--- src/rtl/div_issue_queue.sv ---
// In-order issue queue for divide/remainder uops. Holds up to 1<<LG_DEPTH entries
// and launches the head into the iterative divider whenever no divide is in flight.
`ifndef M_WIDTH
`define M_WIDTH 32
`endif
`ifndef LG_ROB_ENTRIES
`define LG_ROB_ENTRIES 5
`endif
`ifndef LG_PRF_ENTRIES
`define LG_PRF_ENTRIES 6
`endif

module div_issue_queue #(
   parameter int LG_DEPTH = 2
) (
   input  logic                       clk,
   input  logic                       reset,
   input  logic                       flush,
   input  logic                       enq_valid,
   output logic                       enq_ready,
   input  logic [`M_WIDTH-1:0]        enq_srcA,
   input  logic [`M_WIDTH-1:0]        enq_srcB,
   input  logic [`LG_ROB_ENTRIES-1:0] enq_rob_ptr,
   input  logic [`LG_PRF_ENTRIES-1:0] enq_prf_ptr,
   input  logic                       enq_is_signed,
   input  logic                       enq_is_rem,
   output logic                       div_start,
   output logic [`M_WIDTH-1:0]        div_inA,
   output logic [`M_WIDTH-1:0]        div_inB,
   output logic [`LG_ROB_ENTRIES-1:0] div_rob_ptr,
   output logic [`LG_PRF_ENTRIES-1:0] div_prf_ptr,
   output logic                       div_is_signed,
   output logic                       div_is_rem,
   input  logic                       div_complete,
   output logic                       busy,
   output logic [LG_DEPTH:0]          count
);

   localparam int               DEPTH = 1 << LG_DEPTH;
   localparam logic [LG_DEPTH:0] FULL = (LG_DEPTH + 1)'(DEPTH);

   typedef struct packed {
      logic [`M_WIDTH-1:0]        src_a;
      logic [`M_WIDTH-1:0]        src_b;
      logic [`LG_ROB_ENTRIES-1:0] rob_ptr;
      logic [`LG_PRF_ENTRIES-1:0] prf_ptr;
      logic                       is_signed;
      logic                       is_rem;
   } entry_t;

   entry_t                mem [DEPTH];
   entry_t                enq_entry;
   entry_t                head_entry;
   logic [LG_DEPTH-1:0]   head;
   logic [LG_DEPTH-1:0]   tail;
   logic [LG_DEPTH:0]     r_count;
   logic                  r_busy;
   logic                  do_enq;

   // Launch depends only on local state and flush, never on the divider's ready.
   assign enq_ready = (r_count != FULL);
   assign do_enq    = enq_valid & enq_ready & ~flush;
   assign div_start = (r_count != '0) & ~r_busy & ~flush;
   assign count     = r_count;
   assign busy      = r_busy;

   assign enq_entry  = '{enq_srcA, enq_srcB, enq_rob_ptr, enq_prf_ptr, enq_is_signed, enq_is_rem};
   assign head_entry = mem[head];

   assign div_inA       = head_entry.src_a;
   assign div_inB       = head_entry.src_b;
   assign div_rob_ptr   = head_entry.rob_ptr;
   assign div_prf_ptr   = head_entry.prf_ptr;
   assign div_is_signed = head_entry.is_signed;
   assign div_is_rem    = head_entry.is_rem;

   // NOTE: sequential state uses non-blocking assignments so every register
   // samples pre-edge values regardless of block evaluation order.
   always_ff @(posedge clk) begin
      if (reset) begin
         head    <= '0;
         tail    <= '0;
         r_count <= '0;
         r_busy  <= 1'b0;
      end else begin
         if (flush) begin
            head    <= '0;
            tail    <= '0;
            r_count <= '0;
         end else begin
            if (do_enq)    tail <= tail + 1'b1;
            if (div_start) head <= head + 1'b1;
            case ({do_enq, div_start})
               2'b10:   r_count <= r_count + 1'b1;
               2'b01:   r_count <= r_count - 1'b1;
               default: r_count <= r_count;
            endcase
         end
         // Flush leaves an in-flight divide alone; its result is dropped by ROB tag.
         if (div_start)         r_busy <= 1'b1;
         else if (div_complete) r_busy <= 1'b0;
      end
   end

   // NOTE: payload storage has no reset; entries are only read once counted valid,
   // so clearing them would add reset fan-out for no functional gain.
   always_ff @(posedge clk) begin
      if (do_enq) mem[tail] <= enq_entry;
   end

endmodule

--- config.mk ---
export PLATFORM = ihp-sg13g2
export DESIGN_NAME = div_issue_queue
export DESIGN_NICKNAME = d
export VERILOG_FILES = /design/src/rtl/div_issue_queue.sv
export SDC_FILE = /design/constraint.sdc
export NUM_CORES = 1
export LEC_CHECK = 0
export ABC_AREA = 1
export BUFFER_PORTS_ARGS = -buffer_cell sg13g2_buf_2
export CAP_MARGIN = 20
export CORE_UTILIZATION = 55
export CTS_BUF_LIST = sg13g2_buf_2
export DETAILED_ROUTE_END_ITERATION = 16
export PLACE_DENSITY = 0.77
export SLEW_MARGIN = 15
export SYNTH_ARGS = -nofsm -noshare
export SYNTH_HDL_FRONTEND = slang
export SYNTH_SLANG_ARGS = --single-unit
export TNS_END_PERCENT = 30
--- constraint.sdc ---
create_clock -name clk -period 1.5 [get_ports clk]
set_clock_uncertainty 0.05 [all_clocks]
set_input_delay 0.3 -clock clk [delete_from_list [all_inputs] [get_ports clk]]
set_output_delay 0.3 -clock clk [all_outputs]
set_load 0.05 [all_outputs]
--- ihp-sg13g2_excerpts/config.mk ---
# Excerpt of ihp-sg13g2/config.mk
# A value set with ?= is a default, which the design's own settings replace.
export DONT_USE_CELLS += \
sg13g2_lgcp_1 \
sg13g2_sighold \
sg13g2_slgcp_1 \
sg13g2_dfrbp_2
export IO_PLACER_V ?= Metal2
export IO_PLACER_H ?= Metal3
export MIN_ROUTING_LAYER    ?= Metal2
export MAX_ROUTING_LAYER    ?= Metal5
--- ihp-sg13g2_excerpts/tech.lef ---
# Excerpt of ihp-sg13g2/lef/sg13g2_tech.lef
LAYER Metal1
  TYPE ROUTING ;
  DIRECTION HORIZONTAL ;
  PITCH 0.42 ;
  WIDTH 0.16 ;
END Metal1
LAYER Metal2
  TYPE ROUTING ;
  DIRECTION VERTICAL ;
  PITCH 0.48 ;
  WIDTH 0.20 ;
END Metal2
LAYER Metal3
  TYPE ROUTING ;
  DIRECTION HORIZONTAL ;
  PITCH 0.42 ;
  WIDTH 0.20 ;
END Metal3
LAYER Metal4
  TYPE ROUTING ;
  DIRECTION VERTICAL ;
  PITCH 0.48 ;
  WIDTH 0.20 ;
END Metal4
LAYER Metal5
  TYPE ROUTING ;
  DIRECTION HORIZONTAL ;
  PITCH 0.42 ;
  WIDTH 0.20 ;
END Metal5
# Excerpt of ihp-sg13g2/lef/sg13g2_stdcell.lef
SITE CoreSite
  CLASS CORE ;
  SIZE 0.48 BY 3.78 ;
END CoreSite
--- ihp-sg13g2_excerpts/setRC.tcl ---
# Excerpt of ihp-sg13g2/setRC.tcl
# Resistance in kohm and capacitance in pF, per um of wire. Final timing uses extracted values instead.
set_layer_rc -layer Metal2 -resistance 2.53519E-03 -capacitance 1.69121E-04
set_layer_rc -layer Metal3 -resistance 1.54329E-03 -capacitance 1.82832E-04
set_layer_rc -layer Metal4 -resistance 6.31424E-04 -capacitance 1.66454E-04
set_layer_rc -layer Metal5 -resistance 6.84051E-04 -capacitance 8.57431E-05
set_wire_rc -signal -resistance 2.07259E-03 -capacitance 1.73072E-04
set_wire_rc -clock -resistance 2.48603E-03 -capacitance 1.44812E-04
--- ihp-sg13g2_excerpts/cells.lib ---
/* An excerpt, not the whole library; the values are those that the flow read. It holds, for a
   selection of cell families, the type with the most total area after synthesis of the first run.
   Some cells of the worst setup path after synthesis of the first run are included. Delay tables
   are given for some arcs of that path. Other cells, attributes and tables are omitted. */
/* ihp-sg13g2/lib/sg13g2_stdcell_typ_1p20V_25C.lib */
library (sg13g2_stdcell_typ_1p20V_25C) {
  delay_model : table_lookup;
  capacitive_load_unit (1,pf);
  leakage_power_unit : "1pW";
  time_unit : "1ns";
  voltage_unit : "1V";
  input_threshold_pct_fall : 50;
  input_threshold_pct_rise : 50;
  nom_temperature : 25;
  nom_voltage : 1.2;
  output_threshold_pct_fall : 50;
  output_threshold_pct_rise : 50;
  slew_lower_threshold_pct_fall : 20;
  slew_lower_threshold_pct_rise : 20;
  slew_upper_threshold_pct_fall : 80;
  slew_upper_threshold_pct_rise : 80;
  operating_conditions (sg13g2_stdcell_typ_1p20V_25C) {
    process : 1;
    temperature : 25;
    voltage : 1.2;
  }
  lu_table_template (TIMING_DELAY_7x7ds1) {
    variable_1 : input_net_transition;
    variable_2 : total_output_net_capacitance;
  }
  cell (sg13g2_a21oi_1) {
    area : 9.072;
    cell_leakage_power : 114.477;
    pin (Y) {
      direction : "output";
      function : "!((A1*A2)+B1)";
    }
    pin (A1) {
      direction : "input";
      capacitance : 0.00301392;
      rise_capacitance : 0.00298592;
      fall_capacitance : 0.00304192;
    }
    pin (A2) {
      direction : "input";
      capacitance : 0.00304949;
      rise_capacitance : 0.00309582;
      fall_capacitance : 0.00300316;
    }
    pin (B1) {
      direction : "input";
      capacitance : 0.00287829;
      rise_capacitance : 0.0029488;
      fall_capacitance : 0.00280779;
    }
  }
  cell (sg13g2_buf_8) {
    area : 23.5872;
    cell_leakage_power : 692.69;
    pin (X) {
      direction : "output";
      function : "A";
    }
    pin (A) {
      direction : "input";
      capacitance : 0.00856578;
      rise_capacitance : 0.00870885;
      fall_capacitance : 0.00842272;
    }
  }
  cell (sg13g2_dfrbpq_1) {
    area : 48.9888;
    cell_leakage_power : 510.516;
    pin (Q) {
      direction : "output";
      function : "IQ";
      timing () {
        related_pin : "CLK";
        timing_sense : non_unate;
        timing_type : rising_edge;
        cell_rise (TIMING_DELAY_7x7ds1) {
          index_1 ("0.0186, 0.0966, 0.174, 0.3294, 0.6408, 1.263, 2.5074");
          index_2 ("0.001, 0.0234, 0.039, 0.0648, 0.108, 0.18, 0.3");
          values ( \
            "0.156312, 0.221556, 0.264872, 0.336742, 0.456284, 0.655461, 0.98727", \
            "0.193883, 0.259702, 0.303134, 0.374646, 0.494267, 0.693571, 1.02603", \
            "0.219552, 0.28525, 0.328671, 0.400172, 0.519756, 0.718981, 1.05283", \
            "0.258003, 0.323679, 0.367198, 0.438686, 0.558207, 0.75734, 1.0894", \
            "0.313349, 0.378983, 0.422406, 0.494019, 0.613563, 0.812697, 1.14462", \
            "0.389671, 0.455303, 0.498808, 0.570266, 0.689911, 0.889149, 1.22102", \
            "0.492522, 0.55849, 0.601935, 0.673454, 0.793027, 0.992345, 1.32417" \
          );
        }
      }
    }
    pin (CLK) {
      direction : "input";
      capacitance : 0.00276968;
      rise_capacitance : 0.00296935;
      fall_capacitance : 0.00253673;
    }
    pin (D) {
      direction : "input";
      capacitance : 0.00141962;
      rise_capacitance : 0.00140953;
      fall_capacitance : 0.00142972;
    }
    pin (RESET_B) {
      direction : "input";
      capacitance : 0.00508666;
      rise_capacitance : 0.00509659;
      fall_capacitance : 0.00507838;
    }
    ff (IQ,IQN) {
      clear : "RESET_B'";
      clocked_on : "CLK";
      next_state : "D";
    }
  }
  cell (sg13g2_nand2_1) {
    area : 7.2576;
    cell_leakage_power : 81.2456;
    pin (Y) {
      direction : "output";
      function : "!(A*B)";
    }
    pin (A) {
      direction : "input";
      capacitance : 0.00288593;
      rise_capacitance : 0.00292764;
      fall_capacitance : 0.00284422;
    }
    pin (B) {
      direction : "input";
      capacitance : 0.00297812;
      rise_capacitance : 0.00309603;
      fall_capacitance : 0.0028602;
    }
  }
  cell (sg13g2_nand2_2) {
    area : 10.8864;
    pin (Y) {
      direction : "output";
      function : "!(A*B)";
      timing () {
        related_pin : "A";
        timing_sense : negative_unate;
        timing_type : combinational;
        cell_rise (TIMING_DELAY_7x7ds1) {
          index_1 ("0.0186, 0.0966, 0.174, 0.3294, 0.6408, 1.263, 2.5074");
          index_2 ("0.001, 0.0468, 0.078, 0.1296, 0.216, 0.36, 0.6");
          values ( \
            "0.0204448, 0.0866931, 0.130066, 0.201709, 0.321519, 0.521535, 0.854174", \
            "0.0389719, 0.129352, 0.17423, 0.246253, 0.366263, 0.566894, 0.898911", \
            "0.0479238, 0.162963, 0.213153, 0.287989, 0.408361, 0.608127, 0.94122", \
            "0.0586559, 0.215349, 0.278572, 0.365618, 0.493871, 0.696396, 1.0294", \
            "0.0700427, 0.290943, 0.376267, 0.490198, 0.644725, 0.866484, 1.20814", \
            "0.0791267, 0.387389, 0.510154, 0.665455, 0.870482, 1.14542, 1.53377", \
            "0.0791996, 0.503868, 0.678895, 0.90381, 1.19155, 1.56492, 2.05927" \
          );
        }
      }
    }
    pin (A) {
      direction : "input";
      capacitance : 0.00559162;
      rise_capacitance : 0.00568422;
      fall_capacitance : 0.00549903;
    }
    pin (B) {
      direction : "input";
      capacitance : 0.00571313;
      rise_capacitance : 0.00595231;
      fall_capacitance : 0.00547395;
    }
  }
  cell (sg13g2_nor2b_2) {
    area : 12.7008;
    pin (Y) {
      direction : "output";
      function : "!(A+!B_N)";
      timing () {
        related_pin : "A";
        timing_sense : negative_unate;
        timing_type : combinational;
        cell_rise (TIMING_DELAY_7x7ds1) {
          index_1 ("0.0186, 0.0966, 0.174, 0.3294, 0.6408, 1.263, 2.5074");
          index_2 ("0.001, 0.0468, 0.078, 0.1296, 0.216, 0.36, 0.6");
          values ( \
            "0.0307219, 0.166918, 0.257092, 0.405377, 0.653767, 1.06762, 1.75655", \
            "0.0513053, 0.202243, 0.292557, 0.441398, 0.690123, 1.10406, 1.79484", \
            "0.0617032, 0.235822, 0.327424, 0.476224, 0.724669, 1.13937, 1.82792", \
            "0.0761514, 0.293664, 0.394833, 0.548381, 0.797729, 1.21153, 1.90119", \
            "0.0947806, 0.380969, 0.505954, 0.681406, 0.944173, 1.36145, 2.05083", \
            "0.118572, 0.500238, 0.662401, 0.883606, 1.19224, 1.64553, 2.34493", \
            "0.148311, 0.654464, 0.874507, 1.16672, 1.56439, 2.11179, 2.89584" \
          );
        }
      }
    }
    pin (A) {
      direction : "input";
      capacitance : 0.00567165;
      rise_capacitance : 0.00582798;
      fall_capacitance : 0.00551533;
    }
    pin (B_N) {
      direction : "input";
      capacitance : 0.00268047;
      rise_capacitance : 0.00272502;
      fall_capacitance : 0.00263592;
    }
  }
  cell (sg13g2_o21ai_1) {
    area : 9.072;
    cell_leakage_power : 126.64;
    pin (Y) {
      direction : "output";
      function : "!((A1+A2)*B1)";
    }
    pin (A1) {
      direction : "input";
      capacitance : 0.00337155;
      rise_capacitance : 0.00346418;
      fall_capacitance : 0.00327892;
    }
    pin (A2) {
      direction : "input";
      capacitance : 0.0033406;
      rise_capacitance : 0.00352754;
      fall_capacitance : 0.00315366;
    }
    pin (B1) {
      direction : "input";
      capacitance : 0.00320963;
      rise_capacitance : 0.00329962;
      fall_capacitance : 0.00311964;
    }
  }
}
Yosys cells after proc, flatten, opt, wreduce, memory -nomap -nowiden
Memories as Yosys holds them, arrays and structs flattened. A register that Yosys moved wholly into a read port is not among the register bits.
Index checks and enable logic that the tools add are counted.
W data, S select, Z words.
- register bits: 8
- bits in writable memories: 308
- input bits: 82
- output and inout port bits: 83
- word-level logic and storage cells: 29
- memories: 1
- memory list (memory ; words ; width ; rd ports ; clocked after memory_dff ; wr ports ; RTL line ; text):
    mem ; 4 ; 77 ; 1 ; 1 ; 1 ; 51 ; entry_t mem [DEPTH];
- $add $sub $neg: 4
- equal/unequal tests: 3
- mux-type cells: 7
- bitwise operators: 6
- reductions and logical operators: 4
- operators with widths (operator ; count):
    $pmux W3 S2 ; 1
    $add A2 B1 Y2 const B ; 2
    $and A1 B1 Y1 ; 4
    $mux W1 ; 4
    $mux W2 ; 2
    $reduce_bool A2 Y1 ; 2
    $add A3 B1 Y3 const B ; 1
    $ne A3 B3 Y1 const B ; 1
    $reduce_bool A3 Y1 ; 1
    $sub A3 B1 Y3 const B ; 1
    $eq A2 B1 Y1 const B ; 1
    $eq A2 B2 Y1 const B ; 1
    $not A1 Y1 ; 2
    $reduce_or A2 Y1 ; 1

Depth between registers and ports, before layout
Gate-level depths: netlist of the first run.
- depth after elaboration: 5
- mapped depth: 11
- depth with buffers taken out: 10

Worst setup path after synthesis of the first run
No wires, ideal clock.
- kind: register to register
- start point: register r_count[0], in the netlist count[0]
- end point: memory mem[1][16] in the netlist's numbering
- library setup time: 0.126 ns
- data arrival time: 1.240 ns
- required time: 1.324 ns
- setup slack: 0.083 ns
- cell stages (with the launch flop): 12
- buffers on the path: 3
- clock period less this slack: 1.417 ns
- cell sequence: dfrbpq_1 nor2_2 nand2_2 nand2_2 inv_2 nand2_2 nor2b_2 nand2_2 buf_8 buf_16 buf_8 o21ai_1
- word-level cells in the longest chain between the ends: 5
- ends and longest elaborated chain (item ; RTL line ; text):
    start, declared ; 56 ; logic [LG_DEPTH:0] r_count;
    start signal, assigned ; 94 ; 2'b10: r_count <= r_count + 1'b1;
    start signal, assigned ; 95 ; 2'b01: r_count <= r_count - 1'b1;
    start signal, assigned ; 96 ; default: r_count <= r_count;
    $ne A3 B3 Y1 ; 61 ; assign enq_ready = (r_count != FULL);
    net enq_ready ; 20 ; output logic enq_ready,
    $and A1 B1 Y1 (2 in series) ; 62 ; assign do_enq = enq_valid & enq_ready & ~flush;
    $mux W1 ; 108 ; if (do_enq) mem[tail] <= enq_entry;
    $mux W1 (implied by the code) ; 108 ;
    end, declared ; 51 ;
The timed path passes the listed nets, and every way through them passes these cells.

The excerpt's cells in the synthesized netlist of the first run
- cells by type (cell type ; count ; area of all instances (µm²)):
    dfrbpq_1 ; 318 ; 15578.4
    nand2_1 ; 474 ; 3440.1
    o21ai_1 ; 311 ; 2821.4
    a21oi_1 ; 158 ; 1433.4
    buf_8 ; 22 ; 518.9
    nand2_2 ; 5 ; 54.4
    nor2b_2 ; 1 ; 12.7
    other types (15) ; 287 ; 2461.0
    total ; 1576 ; 26320.4

Slew, load and delay along the worst setup path after synthesis of the first run
No wires, ideal clock.
- kind: register to register
- launch clock arrival: 0.0000 ns
- arc by arc (cell type ; timing arc ; edge in and out ; slew at the input (ns) ; output load (pF) ; cell delay (ns) ; arrival at the output (ns)):
    dfrbpq_1 ; CLK->Q ; rise->rise ; 0.0000 ; 0.0653 ; 0.3291 ; 0.3291
    nor2_2 ; B->Y ; rise->fall ; 0.2710 ; 0.0173 ; 0.1145 ; 0.4436
    nand2_2 ; A->Y ; fall->rise ; 0.0838 ; 0.0557 ; 0.1351 ; 0.5786
    nand2_2 ; A->Y ; rise->fall ; 0.1532 ; 0.0085 ; 0.0800 ; 0.6586
    inv_2 ; A->Y ; fall->rise ; 0.0598 ; 0.0153 ; 0.0514 ; 0.7100
    nand2_2 ; A->Y ; rise->fall ; 0.0452 ; 0.0110 ; 0.0584 ; 0.7683
    nor2b_2 ; A->Y ; fall->rise ; 0.0490 ; 0.0174 ; 0.0895 ; 0.8578
    nand2_2 ; A->Y ; rise->fall ; 0.0926 ; 0.0084 ; 0.0671 ; 0.9249
    buf_8 ; A->X ; fall->fall ; 0.0502 ; 0.0409 ; 0.0922 ; 1.0171
    buf_16 ; A->X ; fall->fall ; 0.0317 ; 0.0619 ; 0.0802 ; 1.0974
    buf_8 ; A->X ; fall->fall ; 0.0279 ; 0.0315 ; 0.0782 ; 1.1756
    o21ai_1 ; A2->Y ; fall->rise ; 0.0276 ; 0.0014 ; 0.0648 ; 1.2404
- data arrival time: 1.2404 ns
- required time: 1.3235 ns
- setup slack: 0.0832 ns

==> results of run 1 <==
[critical path, delay by kind of cell (launching register included)]
family          cells  cell delay (ps)
compound gates      1              160
flops               1              240
buf+inv             5              450
simple gates        1               50
[flip-flops by register name, indices dropped and copies added (netlist names), named ones only]
register / cells
count: 3
head: 2
mem: 308
busy: 1
tail: 2
[kinds of logic after synthesis]
group	after synthesis
other cells	1
flops	318
simple gates	501
buf+inv	209
compound gates	547
[repair_timing]
item | 4_1_cts | 5_1_grt
pin swaps | 42 | 30
setup buffers | 4 | 0
gates resized for setup | 315 | 52
setup endpoints to repair | 83 | 100
endpoints found under the hold margin | 211 | 55
hold buffers | 66 | 15
[worst max path at each step]
stage                           end  slack, ps
6_report                div_inA[31]       -240
5_1_grt                 div_inB[30]       -400
4_1_cts                 div_inB[22]       -260
3_5_place_dp   mem[1][76]$_DFFE_PP_         -4
3_3_place_gp            div_inB[22]         40
2_1_floorplan  mem[1][16]$_DFFE_PP_         80
[synth_stat cells, drive strengths merged]
library cell and number:
dfrbpq 318, buf 119, nand2 479, tiehi 1
a22oi 77, o21ai 311, a21o 1, nor3 4
inv 90, nand2b 2, nor2b 3, nor2 9
a21oi 158, nand3 4
[final cells by class]
type | count | area, sq um
multi-input combinational | 1048 | 8912
tie | 318 | 2308
timing repair buffer | 462 | 7042
inverter | 90 | 504.4
fill | 1967 | 11570
clock inverter | 45 | 250.4
sequential | 318 | 15590
clock buffer | 97 | 880.0
[layer usage]
metal,vias to the layer above,track usage,part of all wire
Metal3,466,0.1620,0.40
Metal2,6146,0.2927,0.55
Metal4,0,0.004033,0.052
Metal5,-,0,0
Metal1,6744,-,-
[stage by stage]
stage                     instances  worst slack, ps
after floorplan                1893            83.16
after global placement         2150            39.40
after detailed placement       2151           -3.537
after CTS                      2363           -256.0
after global routing           2378           -400.4
final                          2378           -238.5
[power by group through the flow]
stage / registers (mW) / clock network, mW / logic [mW]
final: 12.9 / 3.52 / 2.72
after global routing: 13.0 / 3.91 / 2.93
after CTS: 12.9 / 3.49 / 2.60
after detailed placement: 13.1 / 0 / 2.02
after global placement: 13.1 / 0 / 1.97
after floorplan: 13.0 / 0 / 1.45
==> impl_metrics.tcl, run 1 <==
set metrics [dict create \
    taps 0 \
    cts_max_path_buffers 3 \
    dp_hpwl_um 38530 \
    wl_metal2_um 30890 \
    maxSlewHeadroom 0.9102 \
    grt_pass1_wl_um 86850 \
    clock_latency_ps 490 \
    timing.critical_path.mode_cell "buf_8" \
    synth.area.mux_share 0 \
    vdd_drop_max_v 0.01849 \
    clkSinkCount 318 \
    synth_comb_area_leader "compound AO/OA/AOI/OAI gates" \
    intPower_mw 15.15 \
    slew_violations 0 \
    drv_fanout 1 \
    rsz0062_at_grt "yes" \
    startpoint_type "register" \
    p_comb_frac 0.142 \
    root_buffer "buf_2" \
    r2r_start "count[0]$_SDFFE_PP0P_" \
    numCtsBuffers 91 \
    critPathMaxStageDelay_ps 240 \
    rows 57 \
    required_ps 1150 \
    yosys.area_share.simple 0.1401 \
    drv_cap 0 \
    synth_area_sq_mm 0.02632 \
    nNetsFinal 2411 \
    final_common_cell "nand2_1" \
    via_per_inst 5.616 \
    fin_crit_sh 1.159 \
    p_sw_frac 0.2101 \
    worstHoldEndpoint "mem[0][53]$_DFFE_PP_" \
    dr.pass1.iters 5 \
    place.gp.congestion 0.5182 \
    die_y_um 253.8 \
    setup_viol 78 \
    holdPathStages 2 \
    finalInstanceArea_sq_mm 0.03548 \
    final_cell_mix "461 x nand2_1, 318 x tiehi, 313 x dfrbpq_1" \
    hold_viol 0 \
    crit_path_top_delay_cell "dfrbpq_2" \
    drt_iter0_markers 786 \
    pwr-share-seq 0.675 \
    switchingPower_mw 4.032 \
    routed-via-count 13360 \
    setup_ws_ps -238.5 \
    die_area_sq_mm 0.06440 \
    wl_per_cell_um 23.79 \
    r2r_setup_slack_ps 120 \
    cp_max_fo 8 \
    placed_cell_area_sq_mm 0.03061 \
    netlist_instances 1576 \
    tightest_slew_ps 225.2 \
    ioPinCount 165 \
    first_global_vias 13140 \
    drive_gt1_frac 0.1905 \
    worstHoldStart "mem[0][53]$_DFFE_PP_" \
    initial_utilization 0.5594 \
    grt_usage 0.1111 \
    grt-ovfl-total 0 \
    synthToLayoutAreaGrowth_pct 34.80 \
    r2r-end "mem[2][63]$_DFFE_PP_" \
    synth_warnings 1 \
    rr_worst_depth 11 \
    post-route-util 0.7541 \
    drt-total-wl_um 56570 \
    final.setup.tns_ps -14000 \
    crit_chain "inv_4 > buf_8 > buf_8 > buf_8 > nand2_1 > a22oi_1 > buf_8" \
    violations "fanout limit, setup timing" \
    p_per_area_mw_per_mm2 540.7 \
    synth_compound_area_frac 0.1939 \
    core_area_sq_mm 0.04706 \
    max_freq_mhz 575.2 \
    synth-seq-cells 318 \
    yosysTopAreaCellShare 0.5919 \
    fin_total_pwr_mw 19.19 \
    cts_tree "built" \
    end_kind "primary output" \
    arrival_ps 1390 \
    period_needed_ps 1739 \
    htreeDepth 4 \
    drc_errors 0 \
    diodes 0 \
    hold_path_class "reg2reg" \
    drtAntennaViolNets 0 \
    yosysUniqueCellTypes 22 \
    postSynthAreaPerCell_sq_um 16.70 \
    wl_metal4_um 2921 \
    whs_ps 243.5 \
    ys_seq_area_frac 0.5919 \
    io_buffer_count 164 \
    critPathKind "reg2out" \
    run_status "finished, violations left" \
    ys_top_cells_by_area "dfrbpq_1 59%, nand2_1 13%, o21ai_1 11%" \
    clk_pin_slew_ps 50 \
    synth_xor_area_frac 0 \
    antenna_found_initial 0 \
    p_leak_nw 998.4 \
    power_frac_clock 0.183 \
    grt_max_degree 17 \
    wl_metal3_um 22760 \
    die_w_um 253.8 \
    synth_top_area_cell "dfrbpq_1" \
]
Power figures use the tool's default switching activity.
==> run 2, diff against run 1 <==
==> constraint.sdc (replaced) <==
create_clock -name clk -period 1.5 [get_ports clk]
set_clock_uncertainty 0.05 [all_clocks]
set_input_delay 0.225 -clock clk [delete_from_list [all_inputs] [get_ports clk]]
set_output_delay 0.225 -clock clk [all_outputs]
set_load 0.05 [all_outputs]
==> run 2 against run 1 <==
  * The flow still finishes with violations (fanout limit, setup timing)
  * Final cell count about the same
  * Clock power about the same
  * First-iteration DRC count up 23%
  * Sequential power about the same
  * Critical path type unchanged
  * Critical endpoint is now div_inA[12]
  * Routed wire length up 2.6%
==> impl_metrics.tcl, run 2 (synthesis results as in run 1) <==
set metrics [dict create \
    rsz0062_at_grt "yes" \
    holdPathStages 4 \
    worstHoldStart "div_complete" \
    period_needed_ps 1710 \
    multi_input_area_sq_mm 0.009132 \
    final_cell_mix "429 x nand2_1, 318 x tiehi, 313 x dfrbpq_1" \
    pre_cts_ws_ps 23.75 \
    die_y_um 253.8 \
    whs_ps 230.4 \
    via_per_inst 5.629 \
    placed_cell_area_sq_mm 0.03047 \
    crit_chain "inv_4 > buf_16 > buf_16 > buf_16 > nand2_1 > a22oi_1 > buf_8" \
    clk_pin_slew_ps 60 \
    routed-via-count 13390 \
    vdd_drop_max_v 0.02514 \
    r2r_start "count[0]$_SDFFE_PP0P_" \
    nNetsFinal 2415 \
    cts_max_path_buffers 3 \
    seq_area_sq_mm 0.01559 \
    first_global_vias 13380 \
    slew_violations 0 \
    clock_latency_ps 500 \
    wl_metal2_um 31280 \
    root_buffer "buf_2" \
    drv_fanout 1 \
    diodes 0 \
    end_kind "primary output" \
    ioPinCount 165 \
    rr_worst_depth 10 \
    die_area_sq_mm 0.06440 \
    taps 0 \
    critPathMaxStageDelay_ps 250 \
    drt-total-wl_um 58030 \
    fill_cells 1874 \
    violations "fanout limit, setup timing" \
    worstHoldEndpoint "busy$_SDFFE_PP0P_" \
    startpoint_type "register" \
    critPathKind "reg2out" \
    grt_usage 0.1140 \
    instances_no_fill 2379 \
    grt_max_degree 17 \
    synthToLayoutAreaGrowth_pct 36.98 \
    place.gp.congestion 0.5307 \
    hold_viol 0 \
    clkSinkCount 318 \
    run_status "finished, violations left" \
    drt_iter0_markers 967 \
    timing.critical_path.mode_cell "buf_16" \
    wl_metal4_um 3159 \
    rows 57 \
    place_inst 2140 \
    critPathTopFamily "buffers and inverters" \
    maxSlewHeadroom 0.8447 \
    p_leak_nw 989.8 \
    tightest_slew_ps 389.5 \
    regMostFlops "mem" \
    final_common_cell "nand2_1" \
    fin_total_pwr_mw 19.29 \
    drv_cap 0 \
    crit_buf_inv 5 \
    grt_pass1_wl_um 88340 \
    largest_reg_flops 308 \
    wl_per_cell_um 24.39 \
    max_freq_mhz 584.8 \
    finalInstanceArea_sq_mm 0.03606 \
    fin_crit_sh 1.140 \
    drc_errors 0 \
    setup_viol 77 \
    hold_path_class "in2reg" \
    dp_hpwl_um 39400 \
    antenna_found_initial 0 \
    wl_metal3_um 23570 \
    dr.pass1.iters 5 \
    arrival_ps 1440 \
    crit_path_top_delay_cell "dfrbpq_2" \
    io_buffer_count 164 \
    numCtsBuffers 90 \
    setup_ws_ps -210.1 \
    drtAntennaViolNets 0 \
    grt-ovfl-total 0 \
    cts_tree "built" \
    die_w_um 253.8 \
    htreeDepth 4 \
    required_ps 1220 \
    cp_max_fo 8 \
    initial_utilization 0.5594 \
    drive_gt1_frac 0.2114 \
    p_per_area_mw_per_mm2 535.1 \
    r2r_setup_slack_ps 60 \
    core_area_sq_mm 0.04706 \
    r2r-end "mem[1][59]$_DFFE_PP_" \
]
-- run 2: cell types whose count changed in the layout (fill, tap and decap cells not counted), moves of 8 or more --
cell,before,now
a21oi_2,13,32
nand2_1,461,429
nand2_2,18,50
buf_16,13,24
buf_1,71,80
a21oi_1,145,126
buf_4,46,38
-- run 2: stage by stage --
stage,TNS [ps],utilization
2_1_floorplan,0,-
3_3_place_gp,0,0.6476
3_5_place_dp,0,0.6476
4_1_cts,-13170,0.7429
5_1_grt,-25780,0.7663
6_report,-11510,0.7663
-- run 2: how the worst max path moves through the flow --
stage,startpoint,end,slack (ps),cells past startpoint
detailed placement,count[0]$_SDFFE_PP0P_,mem[1][2]$_DFFE_PP_,20,10
CTS,register,div_inA[17],-200,7
global route,register,div_inA[12],-390,7
finish,register,div_inA[12],-210,7
floorplan,count[0]$_SDFFE_PP0P_,mem[1][16]$_DFFE_PP_,80,11
global placement,count[0]$_SDFFE_PP0P_,mem[1][68]$_DFFE_PP_,90,10
-- run 2: worst reg2reg max path, delay by kind of cell (launching register included) --
family	cells	stage delay, ps
DFF	1	220
AOI/OAI and AO/OA	1	100
buffers and inverters	3	360
and+or+nand+nor	6	570
-- run 2: what timing repair did --
action,CTS,global route
resized for setup,314,139
setup buffers,7,13
endpoints found under the hold margin,315,0
hold buffers,81,0
setup endpoints to repair,85,159
pin swaps,42,57
-- run 2: metal layers --
layer,share of wire,global-route usage
Metal2,0.54,0.2956
Metal3,0.41,0.1691
Metal4,0.054,0.005041
Metal5,0.00040,0
-- run 2: final cells by class --
cell class | instances | share of cell area
repair buffers | 467 | 0.2056
multi-input cells | 1048 | 0.2533
clock buffers | 97 | 0.02440
inverters | 90 | 0.01399
tie cells | 318 | 0.06401
flip-flops and latches | 318 | 0.4323
clock inverters | 41 | 0.006491
-- run 2: report_power, final --
part	internal, mW	total, mW	switching [mW]
clock network	1.35	3.52	2.16
registers	12.6	13.0	0.366
logic	1.27	2.81	1.54
==> run 3, diff against run 2 <==
--- a/config.mk
+++ b/config.mk
@@ -8,10 +8,10 @@
 export ABC_AREA = 1
 export BUFFER_PORTS_ARGS = -buffer_cell sg13g2_buf_2
 export CAP_MARGIN = 20
-export CORE_UTILIZATION = 55
+export CORE_UTILIZATION = 59
 export CTS_BUF_LIST = sg13g2_buf_2
 export DETAILED_ROUTE_END_ITERATION = 16
-export PLACE_DENSITY = 0.77
+export PLACE_DENSITY = 0.82
 export SLEW_MARGIN = 15
 export SYNTH_ARGS = -nofsm -noshare
 export SYNTH_HDL_FRONTEND = slang
==> run 3 against run 2 <==
  * The flow still finishes with violations (fanout limit, setup timing)
  * Sequential power about the same
  * Sequential cell count unchanged
  * Highest routed layer unchanged
  * Critical path type unchanged
  * Critical path depth did not move
  * Clock-buffer cell count unchanged
  * Final cell count up 0.42%
==> impl_metrics.tcl, run 3 (synthesis results as in run 1) <==
set metrics [dict create \
    drv_cap 0 \
    critPathMaxStageDelay_ps 270 \
    wl_per_cell_um 26.40 \
    crit_path_top_delay_cell "dfrbpq_2" \
    io_buffer_count 164 \
    place.gp.congestion 0.5196 \
    grt_max_degree 17 \
    cp_max_fo 8 \
    final_common_cell "nand2_1" \
    initial_utilization 0.6009 \
    clk_pin_slew_ps 50 \
    critPathKind "reg2out" \
    rsz0062_at_grt "yes" \
    clock_latency_ps 490 \
    crit_chain "inv_8 > buf_16 > buf_16 > buf_16 > nand2_1 > a22oi_1 > buf_8" \
    multi_input_area_sq_mm 0.009223 \
    placed_cell_area_sq_mm 0.03047 \
    wl_metal4_um 5156 \
    drv_fanout 1 \
    htreeDepth 4 \
    startpoint_type "register" \
    post-route-util 0.8304 \
    max_freq_mhz 590.8 \
    p_sw_frac 0.2188 \
    setup_viol 77 \
    rows 55 \
    pre_cts_ws_ps 91.82 \
    switchingPower_mw 4.260 \
    p_per_area_mw_per_mm2 535.3 \
    power_frac_clock 0.186 \
    grt-ovfl-total 0 \
    wl_metal3_um 24140 \
    hold_viol 0 \
    timing.critical_path.mode_cell "buf_16" \
    via_per_inst 5.938 \
    grt_pass1_wl_um 89740 \
    pwr-share-seq 0.667 \
    vdd_drop_max_v 0.01089 \
    wl_metal2_um 33730 \
    diodes 0 \
    place_inst 2150 \
    drt-total-wl_um 63080 \
    arrival_ps 1420 \
    hold_path_class "reg2reg" \
    tightest_slew_ps 219.1 \
    instances_no_fill 2389 \
    die_area_sq_mm 0.06063 \
    slew_violations 0 \
    ioPinCount 165 \
    grt_usage 0.1228 \
    dp_hpwl_um 39260 \
    intPower_mw 15.21 \
    finalInstanceArea_sq_mm 0.03638 \
    required_ps 1220 \
    taps 0 \
    die_y_um 246.2 \
    synthToLayoutAreaGrowth_pct 38.20 \
    end_kind "primary output" \
    nNetsFinal 2422 \
    drtAntennaViolNets 0 \
    fin_crit_sh 1.128 \
    cts_max_path_buffers 3 \
    drt_iter0_markers 1177 \
    first_global_vias 13390 \
    violations "fanout limit, setup timing" \
    seq_area_sq_mm 0.01559 \
    final_cell_mix "434 x nand2_1, 318 x tiehi, 313 x dfrbpq_1" \
    die_w_um 246.2 \
    fill_cells 1447 \
    numCtsBuffers 91 \
    largest_reg_flops 308 \
    regMostFlops "mem" \
    period_needed_ps 1693 \
    r2r_setup_slack_ps 80 \
    antenna_found_initial 0 \
    drc_errors 0 \
    cts_tree "built" \
    p_comb_frac 0.147 \
    root_buffer "buf_2" \
    core_area_sq_mm 0.04381 \
    routed-via-count 14190 \
    p_leak_nw 805.5 \
    clkSinkCount 318 \
    dr.pass1.iters 5 \
    setup_ws_ps -192.6 \
    maxSlewHeadroom 0.9126 \
    run_status "finished, violations left" \
    drive_gt1_frac 0.2152 \
]
==> run 3: power groups by stage <==
stage               sequential (mW)  combinational (mW)  clock [mW]
floorplan                      13.0                1.45           0
global placement               13.1                1.96           0
detailed placement             13.1                2.02           0
CTS                            12.9                2.59        3.49
global route                   13.0                3.06        3.94
finish                         13.0                2.86        3.62
==> run 3: through the flow <==
step / hold slack, ps / setup TNS, ps / total power [mW]
6_report: 246.5 / -10120 / 19.47
5_1_grt: 187.1 / -21300 / 20.03
4_1_cts: 204.0 / -10800 / 19.01
3_5_place_dp: 232.1 / 0 / 15.14
3_3_place_gp: 226.5 / 0 / 15.03
2_1_floorplan: 217.5 / 0 / 14.45
==> run 3: layer usage <==
metal   share of wire  vias up  global-route usage
Metal1              -     6754                   -
Metal5        0.00078        -                   0
Metal3           0.38      798              0.1743
Metal2           0.53     6618              0.3259
Metal4          0.082       15            0.008976
==> run 3: final cells by class <==
cell class | instances | area share
Sequential cell | 318 | 0.4285
Clock buffer | 97 | 0.02419
Multi-Input combinational cell | 1048 | 0.2535
Clock inverter | 45 | 0.006883
Inverter | 90 | 0.01411
Tie cell | 318 | 0.06344
Timing Repair Buffer | 473 | 0.2094
==> run 3: final timing paths <==
kind	start	to	cells past startpoint
worst max-delay path	register	div_inB[3]	7
worst min-delay path	mem[2][47]$_DFFE_PP_	mem[2][47]$_DFFE_PP_	2
worst max register to register	count[1]$_SDFFE_PP0P_	mem[2][10]$_DFFE_PP_	12
worst min register to register	mem[2][47]$_DFFE_PP_	mem[2][47]$_DFFE_PP_	2
==> run 3: worst max-delay path, delay by kind of cell (launching register included) <==
family                 cells  cell delay [ps]
DFF                        1              270
AOI/OAI and AO/OA          1              150
buffers and inverters      5              470
and+or+nand+nor            1               70
==> run 3: timing repair <==
action / in CTS / in global routing
gates cloned: 0 / 0
pin swaps: 43 / 46
resized for setup: 309 / 182
hold endpoints to repair: 313 / 0
hold buffers: 81 / 0
endpoints found under the setup margin: 78 / 146
setup buffers: 3 / 13
